`src/rtl/i2c_master_ctrl.sv`:
```
// i2c_master_ctrl: single-master I2C controller moving one 32-bit payload per command.
//   clk, rst_n          : clock, synchronous active-low reset
//   cmd_valid/rw/addr/wdata : command request, taken only while idle
//   busy, done, nack    : transaction status; done is a one-cycle pulse, nack valid with it
//   rdata               : read payload, valid from done until the next command
//   scl_oe, sda_oe      : open-drain pull-downs (1 = drive low)
//   sda_in              : sampled SDA bus level
module i2c_master_ctrl #(
   parameter int unsigned CLK_DIV = 250
) (
   input  logic        clk,
   input  logic        rst_n,
   input  logic        cmd_valid,
   input  logic        cmd_rw,
   input  logic [6:0]  cmd_addr,
   input  logic [31:0] cmd_wdata,
   output logic        busy,
   output logic        done,
   output logic        nack,
   output logic [31:0] rdata,
   output logic        scl_oe,
   output logic        sda_oe,
   input  logic        sda_in
);
   typedef enum logic [3:0] {IDLE, START, ADDR, ADDR_ACK, WDATA, WACK, RDATA, RACK, STOP, DONE} state_t;
   localparam logic [15:0] QMAX = 16'(CLK_DIV - 1);
   state_t      state_q, state_d;
   logic [15:0] qcnt_q, qcnt_d;
   logic [1:0]  phase_q, phase_d;
   logic [2:0]  bit_q, bit_d;
   logic [1:0]  byte_q, byte_d;
   logic [39:0] tx_q, tx_d;
   logic        rw_q, rw_d;
   logic        nack_q, nack_d;
   logic [31:0] rdata_q, rdata_d;
   logic        tick, bit_end, sample;
   always_comb begin
      tick    = qcnt_q == QMAX;
      bit_end = tick && phase_q == 2'd3;
      sample  = phase_q == 2'd3 && qcnt_q == 16'd0;
      state_d = state_q;
      qcnt_d  = tick ? 16'd0 : qcnt_q + 16'd1;
      phase_d = tick ? phase_q + 2'd1 : phase_q;
      bit_d   = bit_q;
      byte_d  = byte_q;
      tx_d    = tx_q;
      rw_d    = rw_q;
      nack_d  = nack_q;
      rdata_d = rdata_q;
      case (state_q)
         IDLE: begin
            qcnt_d  = 16'd0;
            phase_d = 2'd0;
            if (cmd_valid) begin
               state_d = START;
               // address byte and payload form one MSB-first transmit stream
               tx_d    = {cmd_addr, cmd_rw, cmd_wdata};
               rw_d    = cmd_rw;
               nack_d  = 1'b0;
               bit_d   = 3'd0;
               byte_d  = 2'd0;
            end
         end
         START: if (bit_end) state_d = ADDR;
         ADDR, WDATA: if (bit_end) begin
            tx_d  = tx_q << 1;
            bit_d = bit_q + 3'd1;
            if (bit_q == 3'd7) state_d = state_q == ADDR ? ADDR_ACK : WACK;
         end
         ADDR_ACK: begin
            if (sample && sda_in) nack_d = 1'b1;
            if (bit_end) state_d = nack_q ? STOP : rw_q ? RDATA : WDATA;
         end
         WACK: begin
            if (sample && sda_in) nack_d = 1'b1;
            if (bit_end) begin
               state_d = (nack_q || byte_q == 2'd3) ? STOP : WDATA;
               byte_d  = byte_q + 2'd1;
            end
         end
         RDATA: begin
            if (sample) rdata_d = {rdata_q[30:0], sda_in};
            if (bit_end) begin
               bit_d = bit_q + 3'd1;
               if (bit_q == 3'd7) state_d = RACK;
            end
         end
         RACK: if (bit_end) begin
            state_d = byte_q == 2'd3 ? STOP : RDATA;
            byte_d  = byte_q + 2'd1;
         end
         STOP: if (bit_end) state_d = DONE;
         DONE: state_d = IDLE;
         default: state_d = IDLE;
      endcase
   end
   always_ff @(posedge clk) begin
      if (!rst_n) begin
         state_q <= IDLE;
         qcnt_q  <= '0;
         phase_q <= '0;
         bit_q   <= '0;
         byte_q  <= '0;
         tx_q    <= '0;
         rw_q    <= 1'b0;
         nack_q  <= 1'b0;
         rdata_q <= '0;
      end else begin
         state_q <= state_d;
         qcnt_q  <= qcnt_d;
         phase_q <= phase_d;
         bit_q   <= bit_d;
         byte_q  <= byte_d;
         tx_q    <= tx_d;
         rw_q    <= rw_d;
         nack_q  <= nack_d;
         rdata_q <= rdata_d;
      end
   end
   assign busy  = state_q != IDLE && state_q != DONE;
   assign done  = state_q == DONE;
   assign nack  = nack_q;
   assign rdata = rdata_q;
   // SCL is low for the first half of every bit outside START/IDLE/DONE
   assign scl_oe = busy && state_q != START && !phase_q[1];
   assign sda_oe = state_q == START ? phase_q[1] :
                   (state_q == ADDR || state_q == WDATA) ? ~tx_q[39] :
                   state_q == RACK ? byte_q != 2'd3 :
                   state_q == STOP ? phase_q != 2'd3 : 1'b0;
endmodule

```
`config.mk`:
```
export PLATFORM = ihp-sg13g2
export DESIGN_NAME = i2c_master_ctrl
export DESIGN_NICKNAME = d
export VERILOG_FILES = /design/src/rtl/i2c_master_ctrl.sv
export SDC_FILE = /design/constraint.sdc
export NUM_CORES = 1
export LEC_CHECK = 0
export ABC_AREA = 1
export BUFFER_PORTS_ARGS = -buffer_cell sg13g2_buf_2
export CAP_MARGIN = 5
export CORE_ASPECT_RATIO = 0.75
export CORE_MARGIN = 25
export CORE_UTILIZATION = 50
export CTS_BUF_LIST = sg13g2_buf_4
export DETAILED_ROUTE_END_ITERATION = 6
export GPL_ROUTABILITY_DRIVEN = 0
export GPL_TIMING_DRIVEN = 0
export PLACE_DENSITY = 0.7
export REMOVE_ABC_BUFFERS = 1
export SYNTH_ARGS = -nofsm -noshare
export SYNTH_HDL_FRONTEND = slang
export SYNTH_SLANG_ARGS = --single-unit
```
`constraint.sdc`:
```
create_clock -name clk -period 1.5 [get_ports clk]
set_input_delay 0.225 -clock clk [delete_from_list [all_inputs] [get_ports clk]]
set_output_delay 0.225 -clock clk [all_outputs]
set_load 0.005 [all_outputs]
```
Word-level counts from Yosys, hierarchy flattened
Index checks and enable logic that the tools add are counted.
Operators by class
  equality and inequality tests: 30
  multiplexer cells: 32
  bitwise operators: 2
  reduce and logical (&&, ||, !) cells: 29
  add/subtract/negate cells: 4
Operators by type and width (count)
  2-to-1 mux 40 bit: 2
  case mux 40 bit (2 select lines): 1
  2-to-1 mux 4 bit: 13
  case mux 4 bit (8 select lines): 1
  != test 2 bit (second input constant): 12
  adder 16 x 1 -> 16 bit (second input constant): 1
  equality test 16 x 8 -> 1 bit (second input constant): 1
  equality test 4 x 3 -> 1 bit (second input constant): 4
  zero test 16 bit: 1
  AND reduction 3 bit: 4
  AND reduction 10 bit: 1
  2-to-1 mux 3 bit: 3
  equality test 4 x 2 -> 1 bit (second input constant): 2
  equality test 4 bit (second input constant): 2
  nonzero test 2 bit: 4
  OR reduction 2 bit: 4
  logical AND 1 bit: 6
  2-to-1 mux 1 bit: 6
  2-to-1 mux 2 bit: 3
  != test 2 x 1 -> 1 bit (second input constant): 3
  case mux 3 bit (2 select lines): 1
  OR reduction 3 bit: 2
  adder 2 x 1 -> 2 bit (second input constant): 2
  equality test 2 bit (second input constant): 2
  other kinds (13): 16
Storage, ports and cells
  input port bits: 44
  logic and storage cells: 106
  bits in registers: 101

Longest topological paths before layout
Gate-level depths: netlist of the first run.
  depth after elaboration: 5
  gate-level depth with buffers: 12
  mapped depth without buffers: 12

Worst setup path before layout of the first run
No wires, ideal clock.
  path kind: reg2reg
  from: reg qcnt_q[0]
  to: reg qcnt_q[15]
  path slack: 0.263 ns
  cell stages (with the launch flop): 10
  period minus slack after synthesis: 1.237 ns
  arrival time: 1.118 ns
  data required time: 1.381 ns
  library setup time: 0.119 ns
  path buffers: 0
  path through: dfrbpq_1 -> nand2_2 -> nor3_2 -> nand3_1 -> nor3_2 -> nand3_1 -> nor3_2 -> nand2_2 -> nand2b_2 -> nor2b_2
Between the ends
  word-level cells in the longest chain between the ends: 2
RTL lines
  start, declared: line 28  | logic [15:0] qcnt_q, qcnt_d;
  start signal, assigned: line 110  | qcnt_q <= qcnt_d;
  parallel branches: the longest is 2 deep, another holds adder 16 x 1 -> 16 bit
Several ways; the timed one is not identified.
A chain may end at the register's enable or synchronous reset.

Worst setup path after layout of the first run
  from: reg state_q[3]
  to: out sda_oe
Between the ends
  word-level cells in the longest chain between the ends: 5
RTL lines
  start, declared: line 27  | state_t state_q, state_d;
  start signal, assigned: line 109  | state_q <= state_d;
  equality test 4 bit: line 129  | state_q == STOP ? phase_q != 2'd3 : 1'b0;
  2-to-1 mux 1 bit: line 129
  2-to-1 mux 1 bit: line 128  | state_q == RACK ? byte_q != 2'd3 :
  2-to-1 mux 1 bit: line 127  | (state_q == ADDR || state_q == WDATA) ? ~tx_q[39] :
  2-to-1 mux 1 bit (*): line 126  | assign sda_oe = state_q == START ? phase_q[1] :
  end, declared: line 22  | output logic sda_oe,
Every way passes the cells marked *; elsewhere a longest branch is shown, timed or not.

==> flow_summary.toml, run 1 <==
[min_path]
min_from = "cmd_wdata[0]"
holdPathEnd = "tx_q[0]"
hold_path_depth = 3
hold_path.class = "input port to flip-flop"

[floorplanning]
core_area_um2 = 17500
die_area_um2 = 34200
dieHeight_um = 167
start_util_pct = 51.7
fp-row-count = 30
die_x_um = 205
nWellTaps = 0
io_pins = 81

[yosys]
synth.top_cell.area_share_pct = 54.7
yosys_most_used_dff = "dfrbpq_1"
yosysWarnings = 1
netlist_area_um2 = 9050
avgSynthCellArea_um2 = 15.5
yosys.area.top_type = "dfrbpq_1"
synth_area_leaders = "dfrbpq_1, a21oi_1, o21ai_1, nor2b_1, inv_1"
syn_inst = 586
yosysMostFrequentCell = "a21oi_1"
ys_ff_latch = 101
seq_area_frac_synth_pct = 54.7
synthDistinctLibCells = 28
synth_common_cells = "a21oi_1, dfrbpq_1, o21ai_1, inv_1, nor2b_1"

[timing]
setup_viol = 0
relSlewSlack_pct = 89.7
fmax_ghz = 0.684
final_hold_viol_count = 0
tightest_slew_ps = 257
post-route-period-util_pct = 97.5
slew_viol_final = 0
hold_ws_ps = 135
rsz0062_at_grt = "true"
drv_fanout = 1
period_needed_ps = 1460
skew_ps = 11.2

[worst_setup_path]
path_class = "flip-flop to output pin"
cp-start-kind = "flip-flop"
r2r_cells = 13
r2r_start = "state_q[3]"
critical_path.slowest_cell = "dfrbpq_2"
r2r_slack_ps = 50
reg2reg_to = "tx_q[29]"
critical-path-max-stage-delay_ps = 220
arrival_ps = 1240
required_ps = 1270
worstPathCellList = "buf_8 -> nor2_2 -> nand3_1 -> nand2_2 -> buf_8 -> nand2b_1 -> nand3_1 -> buf_2"
cp_max_fo = 5
worstSetupEndpointType = "output pin"

[run_status]
status = "finished with violations"
violations = "max-fanout violations"

[route]
antenna_left = 0
drt-metal2-wl_mm = 10.4
drc = 0
wl_mm = 19.4
post_drt_wl_per_cell_um = 22.4
drt_first_pass_iters = 4
drtIter0Drc = 350
wl_metal3_mm = 8.12
vias = 4749
routed_via_density = 5.48
metal4_length_um = 870

[power]
ir_worst_vdd_v = 0.0191
seqPwrFrac_pct = 54.8
p_int_mw = 5.73
power.leakage_nw = 421
swShare_pct = 28.0
power.density_nw_per_um2 = 677
p_comb_share_pct = 32.0
switching_power_mw = 2.23
clockPowerShare_pct = 13.1

[cells_and_area]
final_net_count = 902
area_delta_synth_final_pct = 29.8
drive_gt1_share_pct = 21.7
fin_cells = 867
antenna_cells = 0

[global_routing]
grt_use_total_pct = 7.45
grt_overflow_total = 0
antenna_found_initial = 0
grt_start_max_net_pins = 17
grt_pass1_vias = 4595
grt_pass1_wl_mm = 29.6

[cts]
cts-buffers-inserted = 17
insertion_delay_ps = 300
clock-root-buffer = "buf_4"
path_clk_slew_ps = 60
cts.sinks = 101
htree_levels = 4
postCtsHoldBufs = 0
clockBufferDepth = 2
cts_tree = "built"

[placement]
dp_cells = 784
port_buffers = 80
dp_hpwl_mm = 14.1

[job]
cap_violations = 0
[sequential cells by signal, summed over array words and instances (netlist names)]
signal   flops
phase_q      2
qcnt_q      16
rdata       32
bit_q        3
nack         1
rw_q         1
tx_q        40
state_q      4
byte_q       2
[worst max-delay path by stage]
stage	from	endpoint	slack, ps	cells past startpoint
2_1_floorplan	state_q[3]	tx_q[10]	-1660	7
3_3_place_gp	state_q[0]	tx_q[10]	-2610	7
3_5_place_dp	state_q[3]	tx_q[15]	-530	12
4_1_cts	qcnt_q[0]	qcnt_q[15]	1	9
5_1_grt	state_q[3]	sda_oe	-70	8
6_report	state_q[3]	sda_oe	40	8
[what timing repair did]
item	4_1_cts	5_1_grt
setup buffers	42	25
pin swaps	11	22
endpoints found under the hold margin	0	0
resized for setup	43	67
endpoints found under the setup margin	67	79
[cells in the final DEF (no fill, tap or decap), types with 2 or more instances in the layout]
cell      synthesis  layout
dfrbpq_2          0      10
a21oi_1         126     124
buf_4             7      23
a22oi_1           4       4
nor3_1           23      20
nand3_1          16      16
a21oi_2           0       2
nor2b_1          44      44
nand2_1          27      17
dfrbpq_1        101      91
nor2_1           41      32
inv_2             0       4
tiehi             1     101
inv_1            69      74
buf_2             3      96
nor3_2            3       6
nand4_1           2       2
buf_8             1      14
nor4_2            0       3
o21ai_1          76      76
nor2_2            2      11
nand2b_1          2       2
buf_1            24      72
nand2_2           4      14
[through the flow]
stage / area, um2 / total power [mW] / utilization, % / setup slack, ps / TNS, ps
floorplan: 9450 / 5.54 / - / -1660 / -95210
global placement: 10200 / 5.80 / 58.1 / -2610 / -169090
detailed placement: 10600 / 6.19 / 60.3 / -527 / -18230
CTS: 11300 / 7.53 / 64.6 / 1.46 / 0
global route: 11800 / 8.40 / 67.0 / -69.3 / -555
finish: 11800 / 7.96 / 67.0 / 38.0 / 0
[power by group through the flow]
stage          combinational [mW]  sequential [mW]  clock [mW]
6_report                     2.55             4.36        1.05
5_1_grt                      2.82             4.39        1.19
4_1_cts                      2.12             4.35        1.06
3_5_place_dp                 1.79             4.40           0
3_3_place_gp                 1.42             4.38           0
2_1_floorplan                1.19             4.35           0
[kinds of logic after synthesis]
logic type | share of synthesized area [%]
flops | 54.7
xor+xnor | 0.160
compound gates | 20.9
simple gates | 16.5
other cells | 0.0802
buf+inv | 7.76
[routing by layer]
| layer | part of all wire (%) | up-vias | GRT usage (%) |
|---|---|---|---|
| Metal3 | 42 | 157 | 11.5 |
| Metal1 | - | 2491 | - |
| Metal2 | 54 | 2099 | 18.9 |
| Metal5 | 0.015 | - | 0 |
| Metal4 | 4.5 | 2 | 0.216 |
[worst max-delay path, delay by kind of cell, from the launching register on]
kind / cells / cell delay, ps
buf+inv: 3 / 260
flops: 1 / 220
simple gates: 5 / 450
[cell type report]
| type | instances | area [um2] |
|---|---|---|
| Clock buffer | 17 | 247 |
| Clock inverter | 11 | 59.9 |
| Fill cell | 895 | 5780 |
| Inverter | 69 | 401 |
| Multi-Input combinational cell | 380 | 3530 |
| Sequential cell | 101 | 4970 |
| Tie cell | 101 | 733 |
| Timing Repair Buffer | 188 | 1810 |
(Power assumes the default switching activity.)
==> run 2, diff against run 1 <==
PLACE_DENSITY = 0.74   (was 0.7)
==> run 2 against run 1 <==
Die area is the same; combinational power shrank 19%; the flow still finishes with violations (max-fanout violations); sequential share of layout area up 1.7 points; final area shrank 3.6%; count of clock-buffer cells in the layout stayed put; critical path depth increased by 1; flip-flop and latch count is the same; largest cell class unchanged; via count down 4.5%.
==> flow_summary.toml, run 2 (same netlist as run 1, synthesis figures left out) <==
[cells_and_area]
drive_gt1_share_pct = 20.8
antenna_cells = 0
regMostFlops = "tx_q"
largest_reg_flops = 40
final_common_cell = "a21oi_1"
final_cell_mix = "a21oi_1, tiehi, buf_2"
area_delta_synth_final_pct = 25.1
final_net_count = 871

[run_status]
violations = "max-fanout violations"
status = "finished with violations"

[power]
power.density_nw_per_um2 = 659
power.leakage_nw = 438
switching_power_mw = 2.04
ir_worst_vdd_v = 0.00926
p_int_mw = 5.43
clockPowerShare_pct = 13.9
swShare_pct = 27.3
seqPwrFrac_pct = 58.5
p_comb_share_pct = 27.6

[worst_setup_path]
worstSetupEndpointType = "flip-flop"
cp-start-kind = "flip-flop"
crit_top_cell = "nor3_2"
critical_path.slowest_cell = "dfrbpq_2"
arrival_ps = 1610
critPathBufInv = 1
path_class = "flip-flop to flip-flop"
critical-path-max-stage-delay_ps = 230
required_ps = 1670
cp_max_fo = 5
critical_path.top_delay_family = "simple AND/OR/NAND/NOR gates"
worstPathCellList = "nand2_2 -> nor3_2 -> nand3_1 -> nor3_2 -> nand3_1 -> nor3_2 -> buf_1 -> o21ai_1 -> nor2b_1"

[cts]
cts.sinks = 101
cts_tree = "built"
clock-root-buffer = "buf_4"
cts-buffers-inserted = 17
htree_levels = 4
insertion_delay_ps = 300
path_clk_slew_ps = 50
postCtsHoldBufs = 0
clockBufferDepth = 2

[route]
antenna_left = 0
vias = 4536
drc = 0
routed_via_density = 5.43
drtIter0Drc = 254
wl_mm = 18.4
drt_first_pass_iters = 4
post_drt_wl_per_cell_um = 22.0

[floorplanning]
die_x_um = 205
start_util_pct = 51.7
die_area_um2 = 34200
dieHeight_um = 167
nWellTaps = 0
core_area_um2 = 17500
io_pins = 81
fp-row-count = 30

[timing]
period_needed_ps = 1430
post-route-period-util_pct = 95.5
final_hold_viol_count = 0
relSlewSlack_pct = 91.8
skew_ps = 6.13
setup_slack_ps = 67.1
setup_viol = 0
tightest_slew_ps = 206
rsz0062_at_grt = "true"
drv_fanout = 1
fmax_ghz = 0.698
hold_ws_ps = 113
slew_viol_final = 0

[global_routing]
grt_start_max_net_pins = 17
grt_pass1_wl_mm = 28.9
grt_use_total_pct = 7.19
grt_overflow_total = 0
antenna_found_initial = 0
grt_pass1_vias = 4496

[job]
cap_violations = 0

[placement]
dp_hpwl_mm = 14.1
port_buffers = 80
dp_slack_ps = -437

[min_path]
hold_path.class = "input port to flip-flop"
-- run 2: cell count changes in the layout (fill, tap and decap cells not counted), sizes merged --
cell,before,now
buf,205,174
-- run 2: per-stage QoR --
| stage | instances | total power [mW] | setup TNS (ps) | instance area, um2 | util [%] |
|---|---|---|---|---|---|
| 4_1_cts | 825 | 7.39 | 0 | 11100 | 63.5 |
| 6_report | 836 | 7.47 | 0 | 11300 | 64.6 |
| 3_5_place_dp | 785 | 6.21 | -13140 | 10600 | 60.3 |
| 2_1_floorplan | 651 | 5.54 | -95210 | 9450 | - |
| 3_3_place_gp | 731 | 5.79 | -164960 | 10200 | 58.1 |
| 5_1_grt | 836 | 7.90 | -140 | 11300 | 64.6 |
-- run 2: final cells by class --
class                   count  area, um2
clock buffers              17        247
clock inverters            11       59.9
fillers                   929       6200
inverters                  69        388
multi-input cells         380       3500
flip-flops and latches    101       4980
tie cells                 101        733
repair buffers            157       1420
-- run 2: path summary, 6_finish.rpt --
kind / slack [ps] / from / depth (start not counted) / end
worst max-delay path: 70 / qcnt_q[0] / 9 / qcnt_q[14]
worst min-delay path: 110 / cmd_wdata[0] / 3 / tx_q[0]
worst max register to register: 70 / qcnt_q[0] / 9 / qcnt_q[14]
worst min register to register: 300 / rdata[31] / 2 / rdata[31]
-- run 2: worst reg2reg max path: stages (launching register included) --
cell and delay (ps):
dfrbpq_2 230, nand2_2 70, nor3_2 130, nand3_1 140, nor3_2 150, nand3_1 190
nor3_2 170, buf_1 120, o21ai_1 70, nor2b_1 60
-- run 2: routing by layer --
| metal | up-vias | track usage [%] | wire length (um) |
|---|---|---|---|
| Metal1 | 2428 | - | - |
| Metal2 | 2013 | 18.6 | 10200 |
| Metal3 | 95 | 11.0 | 7810 |
| Metal4 | 0 | 0 | 420 |
| Metal5 | - | 0 | 0 |
-- run 2: timing repair --
action,4_1_cts,5_1_grt
gates resized for setup,41,39
endpoints found under the hold margin,0,0
pin swaps,7,15
setup endpoints to repair,63,83
setup buffers,13,14
-- run 2: power by group through the flow --
stage	Combinational [mW]	Clock (mW)	Sequential [mW]
after floorplan	1.19	0	4.35
after global placement	1.41	0	4.38
after detailed placement	1.80	0	4.41
after CTS	1.96	1.07	4.36
after global routing	2.33	1.17	4.40
final	2.06	1.04	4.37
==> run 3, diff against run 2 <==
CELL_PAD_IN_SITES_DETAIL_PLACEMENT = 2   (was not set)
CELL_PAD_IN_SITES_GLOBAL_PLACEMENT = 2   (was not set)
CORE_UTILIZATION = 38   (was 50)
PLACE_DENSITY = 0.95   (was 0.74)
==> run 3 against run 2 <==
The run still ends with max-fanout violations unresolved; highest routed layer unchanged; register-to-register slack got worse by 30 ps; largest power group unchanged; combinational power increased by 38%; via count increased by 6.6%; sequential share of layout area decreased by 1.4 points; die area increased by 23%; hold slack got worse by 2.6 ps; clock power increased by 4%; clock skew increased by 4.3 ps; critical path depth unchanged; flip-flop and latch count unchanged.
==> flow_summary.toml, run 3 (same netlist as run 1, synthesis figures left out) <==
[run_status]
status = "finished with violations"
violations = "max-fanout violations"

[min_path]
hold_path.class = "input port to flip-flop"

[route]
drc = 0
drtIter0Drc = 204
routed_via_density = 5.68
vias = 4836
antenna_left = 0
drt_first_pass_iters = 5
wl_mm = 24.5
post_drt_wl_per_cell_um = 28.7

[placement]
place_area_um2 = 10500
dp_hpwl_mm = 17.6
port_buffers = 80

[worst_setup_path]
critical-path-max-stage-delay_ps = 220
critical_path.top_delay_family = "simple AND/OR/NAND/NOR gates"
cp-start-kind = "flip-flop"
path_class = "flip-flop to flip-flop"
critPathBufInv = 2
required_ps = 1680
arrival_ps = 1640
worstSetupEndpointType = "flip-flop"
critical_path.slowest_cell = "dfrbpq_2"
cp_max_fo = 8
worstPathCellList = "nor2_2 -> nand2_1 -> nor2_2 -> nand2_2 -> nand2_2 -> buf_8 -> buf_4 -> o21ai_1 -> a21oi_1"

[job]
cap_violations = 0

[cells_and_area]
final_common_cell = "a21oi_1"
multi_input_area_um2 = 3500
fin_area_um2 = 11700
postLayoutCoreUtil_pct = 51.2
final-seq-area_um2 = 4970
antenna_cells = 0
final_cell_mix = "a21oi_1, tiehi, buf_2"
area_delta_synth_final_pct = 29.0
largest_reg_flops = 40
drive_gt1_share_pct = 20.5
regMostFlops = "tx_q"
final_net_count = 887
n_fill_cell = 1509

[global_routing]
busiest_layer = "Metal2"
grt_pass1_vias = 5121
grt_start_max_net_pins = 17
metal3_usage_pct = 10.5
grt_use_total_pct = 7.23
metal4_usage_pct = 0
antenna_found_initial = 0
grt_use_metal2_pct = 19.3
grt_overflow_total = 0
grt_pass1_wl_mm = 35.3

[floorplanning]
start_util_pct = 39.7
die_x_um = 228
io_pins = 81
nWellTaps = 0
dieHeight_um = 184
core_area_um2 = 22800
die_area_um2 = 41900
fp-row-count = 34

[timing]
drv_fanout = 1
final_hold_viol_count = 0
slew_viol_final = 0
period_needed_ps = 1460
skew_ps = 10.4
tightest_slew_ps = 205
fmax_ghz = 0.683
relSlewSlack_pct = 91.8
setup_viol = 0
rsz0062_at_grt = "true"
post-route-period-util_pct = 97.6

[cts]
clock-root-buffer = "buf_4"
cts.sinks = 101
htree_levels = 4
cts-buffers-inserted = 17
cts_tree = "built"
postCtsHoldBufs = 0
insertion_delay_ps = 300
clockBufferDepth = 2
path_clk_slew_ps = 60

[power]
switching_power_mw = 2.43
seqPwrFrac_pct = 52.7
p_int_mw = 5.88
power.leakage_nw = 730
ir_worst_vdd_v = 0.00694
swShare_pct = 29.2
power.density_nw_per_um2 = 712
p_comb_share_pct = 34.3
clockPowerShare_pct = 13.0
run 3: final timing paths:
check | start | slack [ps] | depth (start not counted) | to
min | cmd_wdata[0] | 110 | 3 | tx_q[0]
max reg2reg | state_q[0] | 40 | 9 | tx_q[32]
min reg2reg | qcnt_q[0] | 300 | 1 | qcnt_q[0]
max | state_q[0] | 40 | 9 | tx_q[32]
run 3: tightest hold or removal path: stages:
cell     delay, ps
buf_2           60
nand3_1         40
a21oi_1         60
run 3: layout make-up:
| class | instances | area share (%) |
|---|---|---|
| repair buffers | 173 | 15.3 |
| tie cells | 101 | 6.28 |
| multi-input cells | 380 | 30.0 |
| clock buffers | 17 | 2.11 |
| clock inverters | 11 | 0.513 |
| inverters | 69 | 3.31 |
| flip-flops and latches | 101 | 42.5 |
run 3: routing by layer:
| metal | share of wire [%] | wire length (um) | vias up |
|---|---|---|---|
| Metal2 | 60 | 14600 | 2303 |
| Metal4 | 1.4 | 353 | 0 |
| Metal3 | 39 | 9490 | 70 |
| Metal1 | - | - | 2463 |
| Metal5 | 0 | 0 | - |
run 3: stage by stage:
stage	instances	total power, mW	setup WS [ps]	TNS [ps]	hold WS, ps
after floorplan	651	5.54	-1660	-95210	265
after global placement	731	5.81	-2680	-172940	279
after detailed placement	782	6.35	-642	-31980	295
after CTS	819	7.66	-4.06	-10.0	110
after global routing	852	8.76	-97.4	-2020	84.6
final	852	8.31	36.4	0	110
run 3: timing repair:
action,CTS,global route
setup buffers,11,34
pin swaps,5,20
endpoints found under the hold margin,0,0
endpoints found under the setup margin,96,92
resized for setup,51,46
run 3: power by group through the flow:
| stage | registers (mW) | logic, mW | clock network, mW |
|---|---|---|---|
| 2_1_floorplan | 4.35 | 1.19 | 0 |
| 3_3_place_gp | 4.38 | 1.43 | 0 |
| 3_5_place_dp | 4.42 | 1.93 | 0 |
| 4_1_cts | 4.37 | 2.19 | 1.10 |
| 5_1_grt | 4.40 | 3.14 | 1.21 |
| 6_report | 4.38 | 2.85 | 1.08 |
